This run uses the IHP SG13G2 PDK with a modified .lib file. The gates' delay, capacitance and power values were changed, so the results differ from those of the original IHP SG13G2. The other PDK files (.lef, .gds, wire RC) are unchanged.

### src/rtl/online_arith_pkg.sv
// Shared types and digit-range helpers for the radix-2^k online adder.
package online_arith_pkg;

    typedef enum logic [1:0] {
        IDLE  = 2'd0,
        RUN   = 2'd1,
        FLUSH = 2'd2
    } state_t;

    localparam int DEF_RADIX_LOG2 = 2;

    function automatic int digit_w(input int radix_log2);
        return radix_log2 + 1;
    endfunction

    function automatic int digit_max(input int radix_log2);
        return (1 << radix_log2) - 1;
    endfunction

    function automatic int digit_min(input int radix_log2);
        return -((1 << radix_log2) - 1);
    endfunction

    localparam int DEF_DIGIT_W   = digit_w(DEF_RADIX_LOG2);
    localparam int DEF_DIGIT_MAX = digit_max(DEF_RADIX_LOG2);
    localparam int DEF_DIGIT_MIN = digit_min(DEF_RADIX_LOG2);

endpackage

### src/rtl/online_digit_slice.sv
// Splits a signed-digit pair sum into transfer t in {-1,0,1} and interim w.
module online_digit_slice
    import online_arith_pkg::*;
#(
    parameter int RADIX_LOG2 = 2
) (
    input  logic [RADIX_LOG2:0] x,
    input  logic [RADIX_LOG2:0] y,
    output logic [1:0]          t,
    output logic [RADIX_LOG2:0] w
);

    localparam int DW = digit_w(RADIX_LOG2);
    localparam logic signed [DW:0] HI = (DW+1)'(digit_max(RADIX_LOG2));
    localparam logic signed [DW:0] LO = (DW+1)'(digit_min(RADIX_LOG2));
    localparam logic signed [DW:0] R  = (DW+1)'(1 << RADIX_LOG2);

    logic signed [DW:0] s;
    logic signed [DW:0] d;

    always_comb begin
        s = $signed({x[DW-1], x}) + $signed({y[DW-1], y});
        d = s;
        t = 2'b00;
        if (s >= HI) begin
            t = 2'b01;
            d = s - R;
        end else if (s <= LO) begin
            t = 2'b11;
            d = s + R;
        end
        w = d[DW-1:0];
    end

endmodule

### src/rtl/online_serial_adder.sv
// Online (MSD-first) signed-digit adder, delay 1, valid/ready on both sides.
// Optional carry-in on the flush digit: define ONLINE_ADDER_CIN_EN.
module online_serial_adder
    import online_arith_pkg::*;
#(
    parameter int N_DIGITS   = 8,
    parameter int RADIX_LOG2 = 2
) (
    input  logic                clk,
    input  logic                rst,
    input  logic                in_valid,
    output logic                in_ready,
    input  logic [RADIX_LOG2:0] din1,
    input  logic [RADIX_LOG2:0] din2,
`ifdef ONLINE_ADDER_CIN_EN
    input  logic [1:0]          cin,
`endif
    output logic                out_valid,
    input  logic                out_ready,
    output logic [RADIX_LOG2:0] dout,
    output logic                dout_first,
    output logic                dout_last
);

    localparam int DW = digit_w(RADIX_LOG2);
    localparam int CW = $clog2(N_DIGITS + 1);
    localparam logic [CW-1:0] LAST = CW'(N_DIGITS - 1);

    if (RADIX_LOG2 < 2) begin : g_bad_radix
        $error("online_serial_adder: RADIX_LOG2 must be >= 2");
    end
    if (N_DIGITS < 1) begin : g_bad_ndig
        $error("online_serial_adder: N_DIGITS must be >= 1");
    end

    state_t          state, state_n;
    logic [CW-1:0]   cnt, cnt_n;
    logic [DW-1:0]   w_q, w_n;
    logic [DW-1:0]   dout_n;
    logic            ov_n, first_n, last_n;
    logic [1:0]      t;
    logic [DW-1:0]   w;
    logic [DW-1:0]   t_x;
    logic [DW-1:0]   cin_x;
    logic            out_free;
    logic            acc;
    logic            acc_last;

    online_digit_slice #(
        .RADIX_LOG2(RADIX_LOG2)
    ) u_slice (
        .x(din1),
        .y(din2),
        .t(t),
        .w(w)
    );

`ifdef ONLINE_ADDER_CIN_EN
    logic [1:0] cin_q;

    always_ff @(posedge clk or posedge rst) begin
        if (rst) begin
            cin_q <= 2'b00;
        end else if (acc_last) begin
            cin_q <= cin;
        end
    end

    assign cin_x = {{(DW-2){cin_q[1]}}, cin_q};
`else
    assign cin_x = '0;
`endif

    assign t_x      = {{(DW-2){t[1]}}, t};
    assign out_free = !out_valid || out_ready;
    assign in_ready = (state != FLUSH) && out_free;
    assign acc      = in_valid && in_ready;
    assign acc_last = acc && (cnt == LAST);

    always_ff @(posedge clk or posedge rst) begin
        if (rst) begin
            state      <= IDLE;
            cnt        <= '0;
            w_q        <= '0;
            out_valid  <= 1'b0;
            dout       <= '0;
            dout_first <= 1'b0;
            dout_last  <= 1'b0;
        end else begin
            state      <= state_n;
            cnt        <= cnt_n;
            w_q        <= w_n;
            out_valid  <= ov_n;
            dout       <= dout_n;
            dout_first <= first_n;
            dout_last  <= last_n;
        end
    end

    always_comb begin
        state_n = state;
        cnt_n   = cnt;
        w_n     = w_q;
        ov_n    = out_valid && !out_ready;
        dout_n  = dout;
        first_n = dout_first;
        last_n  = dout_last;
        unique case (state)
            IDLE: begin
                if (acc) begin
                    dout_n  = t_x;
                    first_n = 1'b1;
                    last_n  = 1'b0;
                    ov_n    = 1'b1;
                    w_n     = w;
                    cnt_n   = cnt + 1'b1;
                    state_n = (cnt == LAST) ? FLUSH : RUN;
                end
            end
            RUN: begin
                if (acc) begin
                    dout_n  = w_q + t_x;
                    first_n = 1'b0;
                    last_n  = 1'b0;
                    ov_n    = 1'b1;
                    w_n     = w;
                    cnt_n   = cnt + 1'b1;
                    state_n = (cnt == LAST) ? FLUSH : RUN;
                end
            end
            FLUSH: begin
                if (out_free) begin
                    dout_n  = w_q + cin_x;
                    first_n = 1'b0;
                    last_n  = 1'b1;
                    ov_n    = 1'b1;
                    w_n     = '0;
                    cnt_n   = '0;
                    state_n = IDLE;
                end
            end
            default: begin
                state_n = IDLE;
                cnt_n   = '0;
            end
        endcase
    end

endmodule

### config.mk
export PLATFORM = ihp-sg13g2
export DESIGN_NAME = online_serial_adder
export DESIGN_NICKNAME = d
export VERILOG_FILES = /design/src/rtl/online_arith_pkg.sv /design/src/rtl/online_digit_slice.sv /design/src/rtl/online_serial_adder.sv
export SDC_FILE = /design/constraint.sdc
export NUM_CORES = 1
export LEC_CHECK = 0
export ABC_AREA = 0
export BUFFER_PORTS_ARGS = -buffer_cell sg13g2_buf_1
export CORE_AREA = 20 20 83 86
export DETAILED_ROUTE_END_ITERATION = 10
export DIE_AREA = 0 0 103 106
export LIB_FILES = /design/modified/sg13g2_stdcell_typ_1p20V_25C.lib
export PLACE_DENSITY_LB_ADDON = 0.15
export SYNTH_ARGS = -nofsm -noshare
export SYNTH_HDL_FRONTEND = slang
export SYNTH_SLANG_ARGS = --single-unit
export TNS_END_PERCENT = 100
### constraint.sdc
create_clock -name clk -period 1.8 [get_ports clk]
set_input_delay 0 -clock clk [delete_from_list [all_inputs] [get_ports clk]]
set_output_delay 0 -clock clk [all_outputs]
set_load 0.03 [all_outputs]
### ihp-sg13g2_excerpts/config.mk
# From ihp-sg13g2/config.mk (excerpt)
# A value set with ?= is a default, which the design's own settings replace.
export DONT_USE_CELLS += \
sg13g2_lgcp_1 \
sg13g2_sighold \
sg13g2_slgcp_1 \
sg13g2_dfrbp_2
export MIN_ROUTING_LAYER    ?= Metal2
export MAX_ROUTING_LAYER    ?= Metal5
### ihp-sg13g2_excerpts/tech.lef
# From ihp-sg13g2/lef/sg13g2_tech.lef (excerpt)
LAYER Metal2
  TYPE ROUTING ;
  DIRECTION VERTICAL ;
  PITCH 0.48 ;
  WIDTH 0.20 ;
END Metal2
LAYER Metal3
  TYPE ROUTING ;
  DIRECTION HORIZONTAL ;
  PITCH 0.42 ;
  WIDTH 0.20 ;
END Metal3
LAYER Metal4
  TYPE ROUTING ;
  DIRECTION VERTICAL ;
  PITCH 0.48 ;
  WIDTH 0.20 ;
END Metal4
LAYER Metal5
  TYPE ROUTING ;
  DIRECTION HORIZONTAL ;
  PITCH 0.42 ;
  WIDTH 0.20 ;
END Metal5
# From ihp-sg13g2/lef/sg13g2_stdcell.lef (excerpt)
SITE CoreSite
  CLASS CORE ;
  SIZE 0.48 BY 3.78 ;
END CoreSite
### ihp-sg13g2_excerpts/setRC.tcl
# From ihp-sg13g2/setRC.tcl (excerpt)
# Resistance in kohm and capacitance in pF, per um of wire. Final timing uses extracted values instead.
set_layer_rc -layer Metal2 -resistance 2.53519E-03 -capacitance 1.69121E-04
set_layer_rc -layer Metal3 -resistance 1.54329E-03 -capacitance 1.82832E-04
set_layer_rc -layer Metal4 -resistance 6.31424E-04 -capacitance 1.66454E-04
set_layer_rc -layer Metal5 -resistance 6.84051E-04 -capacitance 8.57431E-05
set_wire_rc -signal -resistance 2.07259E-03 -capacitance 1.73072E-04
set_wire_rc -clock -resistance 2.48603E-03 -capacitance 1.44812E-04
### ihp-sg13g2_excerpts/modified/cells.lib
/* Modified .lib (not the original IHP SG13G2 values) */
/* Excerpt of the modified library that the flow read. Cells: for some kinds of gate, the type with
   the most total area after synthesis. Some cells of the worst setup path after synthesis are
   included. Delay tables are given for some arcs of that path, cut to the rows and columns near its
   slews and loads. Where several tables fit an arc's edges, the slowest sets its delay; tables that
   set no delay on this path are left out. The other tables are samples, cut to their first index
   points. Everything else is left out. */
/* /design/modified/sg13g2_stdcell_typ_1p20V_25C.lib (modified) */
library (sg13g2_stdcell_typ_1p20V_25C) {
  delay_model : table_lookup;
  capacitive_load_unit (1,pf);
  leakage_power_unit : "1pW";
  time_unit : "1ns";
  voltage_unit : "1V";
  input_threshold_pct_fall : 50;
  input_threshold_pct_rise : 50;
  nom_voltage : 1.2;
  output_threshold_pct_fall : 50;
  output_threshold_pct_rise : 50;
  slew_lower_threshold_pct_fall : 20;
  slew_lower_threshold_pct_rise : 20;
  slew_upper_threshold_pct_fall : 80;
  slew_upper_threshold_pct_rise : 80;
  power_lut_template (POWER_7x7ds1) {
    variable_1 : input_transition_time;
    variable_2 : total_output_net_capacitance;
  }
  lu_table_template (TIMING_DELAY_7x7ds1) {
    variable_1 : input_net_transition;
    variable_2 : total_output_net_capacitance;
  }
  power_lut_template (passive_POWER_7x1ds1) {
    variable_1 : input_transition_time;
  }
  cell (sg13g2_a21oi_1) {
    area : 9.072;
    cell_leakage_power : 265.587;
    pin (Y) {
      direction : "output";
      function : "!((A1*A2)+B1)";
      internal_power () {
        related_pin : "B1";
        rise_power (POWER_7x7ds1) {
          index_1 ("0.0186, 0.0966");
          index_2 ("0.001, 0.0234");
          values ( \
            "0.00145515, 0.00174549", \
            "0.00141658, 0.00158401" \
          );
        }
      }
    }
    pin (A1) {
      direction : "input";
      capacitance : 0.00325503;
    }
    pin (A2) {
      direction : "input";
      capacitance : 0.00329345;
    }
    pin (B1) {
      direction : "input";
      capacitance : 0.00310855;
    }
  }
  cell (sg13g2_a221oi_1) {
    area : 14.5152;
    pin (Y) {
      direction : "output";
      function : "!((A1*A2)+(B1*B2)+C1)";
      timing () {
        related_pin : "A2";
        timing_sense : negative_unate;
        timing_type : combinational;
        when : "(A1 * B1 * !B2 * !C1)";
        cell_rise (TIMING_DELAY_7x7ds1) {
          index_1 ("0.174, 0.3294, 0.6408");
          index_2 ("0.001, 0.0234, 0.039");
          values ( \
            "0.221979, 0.488921, 0.66925", \
            "0.262297, 0.544356, 0.726797", \
            "0.316269, 0.63748, 0.830346" \
          );
        }
      }
    }
    pin (A1) {
      direction : "input";
      capacitance : 0.00320387;
    }
    pin (A2) {
      direction : "input";
      capacitance : 0.00324267;
    }
    pin (B1) {
      direction : "input";
      capacitance : 0.00315849;
    }
    pin (B2) {
      direction : "input";
      capacitance : 0.00326224;
    }
    pin (C1) {
      direction : "input";
      capacitance : 0.00308437;
    }
  }
  cell (sg13g2_and2_1) {
    area : 9.072;
    cell_leakage_power : 222.928;
    pin (X) {
      direction : "output";
      function : "(A*B)";
      timing () {
        related_pin : "A";
        timing_sense : positive_unate;
        timing_type : combinational;
        cell_rise (TIMING_DELAY_7x7ds1) {
          index_1 ("0.0966, 0.174");
          index_2 ("0.001, 0.0234");
          values ( \
            "0.140837, 0.24059", \
            "0.171044, 0.271979" \
          );
        }
      }
    }
    pin (A) {
      direction : "input";
      capacitance : 0.0021866;
    }
    pin (B) {
      direction : "input";
      capacitance : 0.00218106;
    }
  }
  cell (sg13g2_buf_16) {
    area : 45.36;
    cell_leakage_power : 1884.13;
    pin (X) {
      direction : "output";
      function : "A";
    }
    pin (A) {
      direction : "input";
      capacitance : 0.0179024;
    }
  }
  cell (sg13g2_buf_2) {
    area : 9.072;
    pin (X) {
      direction : "output";
      function : "A";
      timing () {
        related_pin : "A";
        timing_sense : positive_unate;
        timing_type : combinational;
        cell_rise (TIMING_DELAY_7x7ds1) {
          index_1 ("0.0186, 0.0966");
          index_2 ("0.001, 0.0468");
          values ( \
            "0.0650392, 0.146394", \
            "0.10847, 0.191079" \
          );
        }
      }
    }
    pin (A) {
      direction : "input";
      capacitance : 0.00275022;
    }
  }
  cell (sg13g2_dfrbpq_1) {
    area : 48.9888;
    cell_leakage_power : 648.355;
    pin (Q) {
      direction : "output";
      function : "IQ";
      timing () {
        related_pin : "CLK";
        timing_sense : non_unate;
        timing_type : rising_edge;
        cell_fall (TIMING_DELAY_7x7ds1) {
          index_1 ("0.0186, 0.0966");
          index_2 ("0.001, 0.0234, 0.039");
          values ( \
            "0.22217, 0.30113, 0.350973", \
            "0.276327, 0.355468, 0.405508" \
          );
        }
      }
    }
    pin (CLK) {
      direction : "input";
      capacitance : 0.00249271;
      internal_power () {
        rise_power (passive_POWER_7x1ds1) {
          index_1 ("0.0186, 0.0966, 0.174");
          values ( \
            "0.00784323, 0.00756895, 0.0075877" \
          );
        }
      }
    }
    pin (D) {
      direction : "input";
      capacitance : 0.00127766;
    }
    pin (RESET_B) {
      direction : "input";
      capacitance : 0.00457799;
    }
    ff (IQ,IQN) {
      clear : "RESET_B'";
      clocked_on : "CLK";
      next_state : "D";
    }
  }
  cell (sg13g2_inv_1) {
    area : 5.4432;
    cell_leakage_power : 96.3949;
    pin (Y) {
      direction : "output";
      function : "!(A)";
      timing () {
        related_pin : "A";
        timing_sense : negative_unate;
        timing_type : combinational;
        cell_rise (TIMING_DELAY_7x7ds1) {
          index_1 ("0.0186, 0.0966");
          index_2 ("0.001, 0.0234");
          values ( \
            "0.0292019, 0.120554", \
            "0.0565634, 0.180878" \
          );
        }
      }
    }
    pin (A) {
      direction : "input";
      capacitance : 0.00252336;
    }
  }
  cell (sg13g2_nand2_1) {
    area : 7.2576;
    pin (Y) {
      direction : "output";
      function : "!(A*B)";
      timing () {
        related_pin : "A";
        timing_sense : negative_unate;
        timing_type : combinational;
        cell_fall (TIMING_DELAY_7x7ds1) {
          index_1 ("0.0186, 0.0966");
          index_2 ("0.001, 0.0234");
          values ( \
            "0.0437165, 0.180006", \
            "0.0767502, 0.240119" \
          );
        }
      }
    }
    pin (A) {
      direction : "input";
      capacitance : 0.00225103;
    }
    pin (B) {
      direction : "input";
      capacitance : 0.00232293;
    }
  }
  cell (sg13g2_nand2b_1) {
    area : 9.072;
    cell_leakage_power : 347.269;
    pin (Y) {
      direction : "output";
      function : "!(!A_N*B)";
    }
    pin (A_N) {
      direction : "input";
      capacitance : 0.0017489;
    }
    pin (B) {
      direction : "input";
      capacitance : 0.00235979;
    }
  }
  cell (sg13g2_nor2_1) {
    area : 7.2576;
    cell_leakage_power : 224.723;
    pin (Y) {
      direction : "output";
      function : "!(A+B)";
      timing () {
        related_pin : "A";
        timing_sense : negative_unate;
        timing_type : combinational;
        cell_rise (TIMING_DELAY_7x7ds1) {
          index_1 ("0.0186, 0.0966");
          index_2 ("0.001, 0.0234");
          values ( \
            "0.0369142, 0.152167", \
            "0.0577373, 0.179555" \
          );
        }
      }
    }
    pin (A) {
      direction : "input";
      capacitance : 0.00343597;
    }
    pin (B) {
      direction : "input";
      capacitance : 0.00329854;
    }
  }
  cell (sg13g2_o21ai_1) {
    area : 9.072;
    cell_leakage_power : 339.395;
    pin (Y) {
      direction : "output";
      function : "!((A1+A2)*B1)";
      timing () {
        related_pin : "A1";
        timing_sense : negative_unate;
        timing_type : combinational;
        cell_rise (TIMING_DELAY_7x7ds1) {
          index_1 ("0.0186, 0.0966, 0.174");
          index_2 ("0.001, 0.0234");
          values ( \
            "0.062831, 0.210209", \
            "0.0896274, 0.24067", \
            "0.107051, 0.266739" \
          );
        }
      }
      internal_power () {
        related_pin : "B1";
        rise_power (POWER_7x7ds1) {
          index_1 ("0.0186, 0.0966");
          index_2 ("0.001, 0.0234");
          values ( \
            "0.00176066, 0.00229458", \
            "0.00160122, 0.0020492" \
          );
        }
      }
    }
    pin (A1) {
      direction : "input";
      capacitance : 0.00354013;
    }
    pin (A2) {
      direction : "input";
      capacitance : 0.00350763;
    }
    pin (B1) {
      direction : "input";
      capacitance : 0.00337011;
    }
  }
  cell (sg13g2_or2_1) {
    area : 9.072;
    cell_leakage_power : 190.726;
    pin (X) {
      direction : "output";
      function : "(A+B)";
      timing () {
        related_pin : "A";
        timing_sense : positive_unate;
        timing_type : combinational;
        cell_rise (TIMING_DELAY_7x7ds1) {
          index_1 ("0.0186, 0.0966");
          index_2 ("0.001, 0.0234");
          values ( \
            "0.0665127, 0.144362", \
            "0.110366, 0.188833" \
          );
        }
      }
    }
    pin (A) {
      direction : "input";
      capacitance : 0.00234531;
    }
    pin (B) {
      direction : "input";
      capacitance : 0.00218226;
    }
  }
  cell (sg13g2_xnor2_1) {
    area : 14.5152;
    cell_leakage_power : 457.702;
    pin (Y) {
      direction : "output";
      function : "!(A^B)";
      timing () {
        related_pin : "A";
        timing_sense : non_unate;
        timing_type : combinational;
        cell_rise (TIMING_DELAY_7x7ds1) {
          index_1 ("0.0186, 0.0966");
          index_2 ("0.001, 0.0234, 0.039");
          values ( \
            "0.0756106, 0.259117, 0.384122", \
            "0.113894, 0.30383, 0.429342" \
          );
        }
      }
    }
    pin (A) {
      direction : "input";
      capacitance : 0.00601532;
    }
    pin (B) {
      direction : "input";
      capacitance : 0.00544449;
    }
  }
}
(results with the modified .lib)
# Use of the excerpt's cells after synthesis
# synth_cells_by_type
cell_type	count	area_um2
dfrbpq_1	15	734.8
o21ai_1	23	208.7
a21oi_1	10	90.7
nand2b_1	8	72.6
nor2_1	9	65.3
inv_1	11	59.9
a221oi_1	4	58.1
nand2_1	8	58.1
and2_1	5	45.4
buf_16	1	45.4
xnor2_1	3	43.5
or2_1	4	36.3
buf_2	2	18.1
other types (15)	33	353.6
all cells	136	1890.4

# Worst setup path after synthesis, arc by arc
# Ideal clock, no wire load.
# synth_launch
path_type	reg-to-reg
launch_clk_at_ns	0.0000
# synth_path_arcs
cell_type	arc	edge_in_out	input_slew_ns	load_pF	cell_delay_ns	t_out_ns
dfrbpq_1	CLK to Q	rise to fall	0.0000	0.0323	0.3165	0.3165
nand2b_1	B to Y	fall to rise	0.1513	0.0171	0.1902	0.5066
and2_1	A to X	rise to rise	0.1523	0.0028	0.1706	0.6773
buf_2	A to X	rise to rise	0.0435	0.0216	0.1156	0.7929
nand2_1	A to Y	rise to fall	0.0646	0.0198	0.1909	0.9838
a221oi_1	A2 to Y	fall to rise	0.1813	0.0013	0.2271	1.2109
# synth_capture
arrival_time_ns	1.2109
t_required_ns	1.5854
setup_slack_ns	0.3745

(results with the modified .lib)
==> metrics.yaml <==
path_buf_inv: 0
tapCellCount: 0
htree_levels: 2
reg2reg_slack_ns: 0.21
path_cells: "nand2b_1 -> and2_1 -> nand2_1 -> a221oi_1"
cts_made_buffers: 5
grt_max_degree: 9
core.rowCount: 16
die_area_sq_um: 10920
syn-instance-count: 136
fin_nets: 170
netlist_area_sq_um: 1891
critical-path-top-delay-family: "simple AND/OR/NAND/NOR gates"
powerDensity_nw_per_um2: 431.4
tightest_slew_ns: 0.4064
cts_resized: 0
finalHoldViolCount: 0
slew_headroom_pct: 83.79
dr_wl_metal4_um: 159
synth_comb_area_leader: "simple AND/OR/NAND/NOR gates"
setup_viol: 0
root_buffer: "buf_2"
synth.most_common_cell: "o21ai_1"
gp_congestion: 0.5085
maxSlewViolCount: 0
antenna_found_initial: 0
crit_slowest_cell: "nand2_1"
synth_compound_area_share_pct: 23.12
multi_input_area_sq_um: 1003
ant_nets: 0
n_fill_cell: 222
hold_path.class: "in -> reg"
overflow: 0
p_total_uw: 869.7
synth_xor_area_share_pct: 3.071
coreArea_sq_um: 3774
synth_area_per_cell_sq_um: 13.90
synth.area.mux_share_pct: 0
yosysTopAreaCell: "dfrbpq_1"
ys_seq_elements: 15
dp_hpwl_um: 2765
slowest_delay_ns: 0.37
synth.area.top_cells: "dfrbpq_1, o21ai_1, a21oi_1"
grt_pass1_wl_um: 5767
crit_type: "reg -> reg"
wl_metal3_um: 1540
cp_max_fo: 8
synth_top_area_share_pct: 38.87
drv_fanout: 0
drive_above_1_share_pct: 3.774
ios: 17
clk_pin_slew_ns: 0.06
cts_sinks: 15
place_area_sq_um: 1965
die_w_um: 103
clock_skew_ns: 0.01229
ys_warn_count: 1
timing.fmax_ghz: 0.6298
synthFlopType: "dfrbpq_1"
worstPathRequired_ns: 1.79
vdd_drop_max_v: 0.002809
outcome: "finished clean"
clockBufferDepth: 2
grt_pass1_vias: 958
dr_total_vias: 1031
antenna_cells: 0
syn_to_final_growth_pct: 6.622
cp-end-kind: "register"
drt_first_pass_iters: 4
cts_setup_buffers: 0
wirelength_metal2_um: 1854
cts_hold_buf: 0
initial_utilization_pct: 50.10
synth_common_cells: "o21ai_1, dfrbpq_1, inv_1, a21oi_1, nor2_1"
drv_cap: 0
start_kind: "register"
fin_area_sq_um: 2016
routedWlPerCell_um: 22.35
ys_seq_area_share_pct: 38.87
critPathArrivalTime_ns: 1.58
fin_crit_ns: 1.588
drt_iter0_drc: 75
vias_per_cell: 6.484
seqCellArea_sq_um: 734.8
fp.dieH_um: 106
grt_usage_pct: 4.865
leakage_uw: 0.2731
portBuffers: 16
wl_um: 3554
clk_latency_ns: 0.22
final.setup.tns_ns: 0
rsz0062_at_grt: "false"
finalCritPeriodShare_pct: 88.22
synth_nets: 146
drc_errors: 0
yosys.cell_types.count: 28
yosys.area_share.simple_pct: 26.87
cts_tree: "built"
cell usage in the layout, fill, tap and decap left out:
cell	n
o21ai_1	23
buf_1	23
dfrbpq_1	15
inv_1	12
a21oi_1	10
nor2_1	9
nand2b_1	8
nand2_1	8
nor2b_1	6
and2_1	5
a22oi_1	5
buf_2	5
or2_1	4
a221oi_1	4
and3_1	3
nor3_1	3
nand3_1	3
xnor2_1	3
nand4_1	2
a21o_1	2
and2_2	1
nor4_1	1
or3_1	1
and4_1	1
xor2_1	1
nand3b_1	1
logic make-up (layout without fill, tap and decap cells):
kind of cell / Yosys count / in the layout
AO/OA/AOI/OAI: 44 / 44
XOR/XNOR: 4 / 4
buffers and inverters: 17 / 40
flip-flops: 15 / 15
AND/OR/NAND/NOR: 56 / 56
report_power, final:
group	switching, uW	internal, uW
combinational	166	90.1
clock	75.6	68.6
sequential	55.6	414
worst paths after layout:
check,start,endpoint,cells after the start
max in group asynchronous,rst,dout[0],3
min reg2reg,cnt[3],cnt[3],2
max reg2reg,out_valid,dout[0],4
min in group asynchronous,rst,w_q[0],2
min,in_valid,dout_last,4
max,out_valid,dout[0],4
final cells by class:
class / count / share of cell area [%]
timing repair buffer: 23 / 8.281
multi-input combinational: 104 / 49.77
clock inverter: 1 / 0.2700
inverter: 11 / 2.970
sequential: 15 / 36.45
clock buffer: 5 / 2.250
worst register-to-register path: stages (launching register included):
cell and delay (ns):
dfrbpq_1 0.26, nand2b_1 0.15, and2_1 0.31, nand2_1 0.37
a221oi_1 0.28
per-stage QoR:
step	hold slack, ns	instances	utilization (%)	setup slack [ns]
after floorplan	0.1734	136	-	0.3745
after global placement	0.3285	153	52.07	0.2620
after detailed placement	0.3368	153	52.07	0.2293
after CTS	0.09128	159	53.41	0.2515
after global routing	0.1015	159	53.41	0.06977
final	0.08968	159	53.41	0.2121
flip-flops by register name, summed over array words and instances (netlist names):
| signal | count |
|---|---|
| dout_last | 1 |
| out_valid | 1 |
| state | 2 |
| cnt | 4 |
| dout_first | 1 |
| dout | 3 |
| w_q | 3 |
metal layers:
metal   GRT usage [%]  vias up  part of all wire (%)
Metal1              -      533                     -
Metal2          12.92      462                    52
Metal3          7.242       36                    43
Metal4         0.1839        0                   4.5
Metal5              0        -                     0
Note: power is estimated with default switching activity, not from simulation.
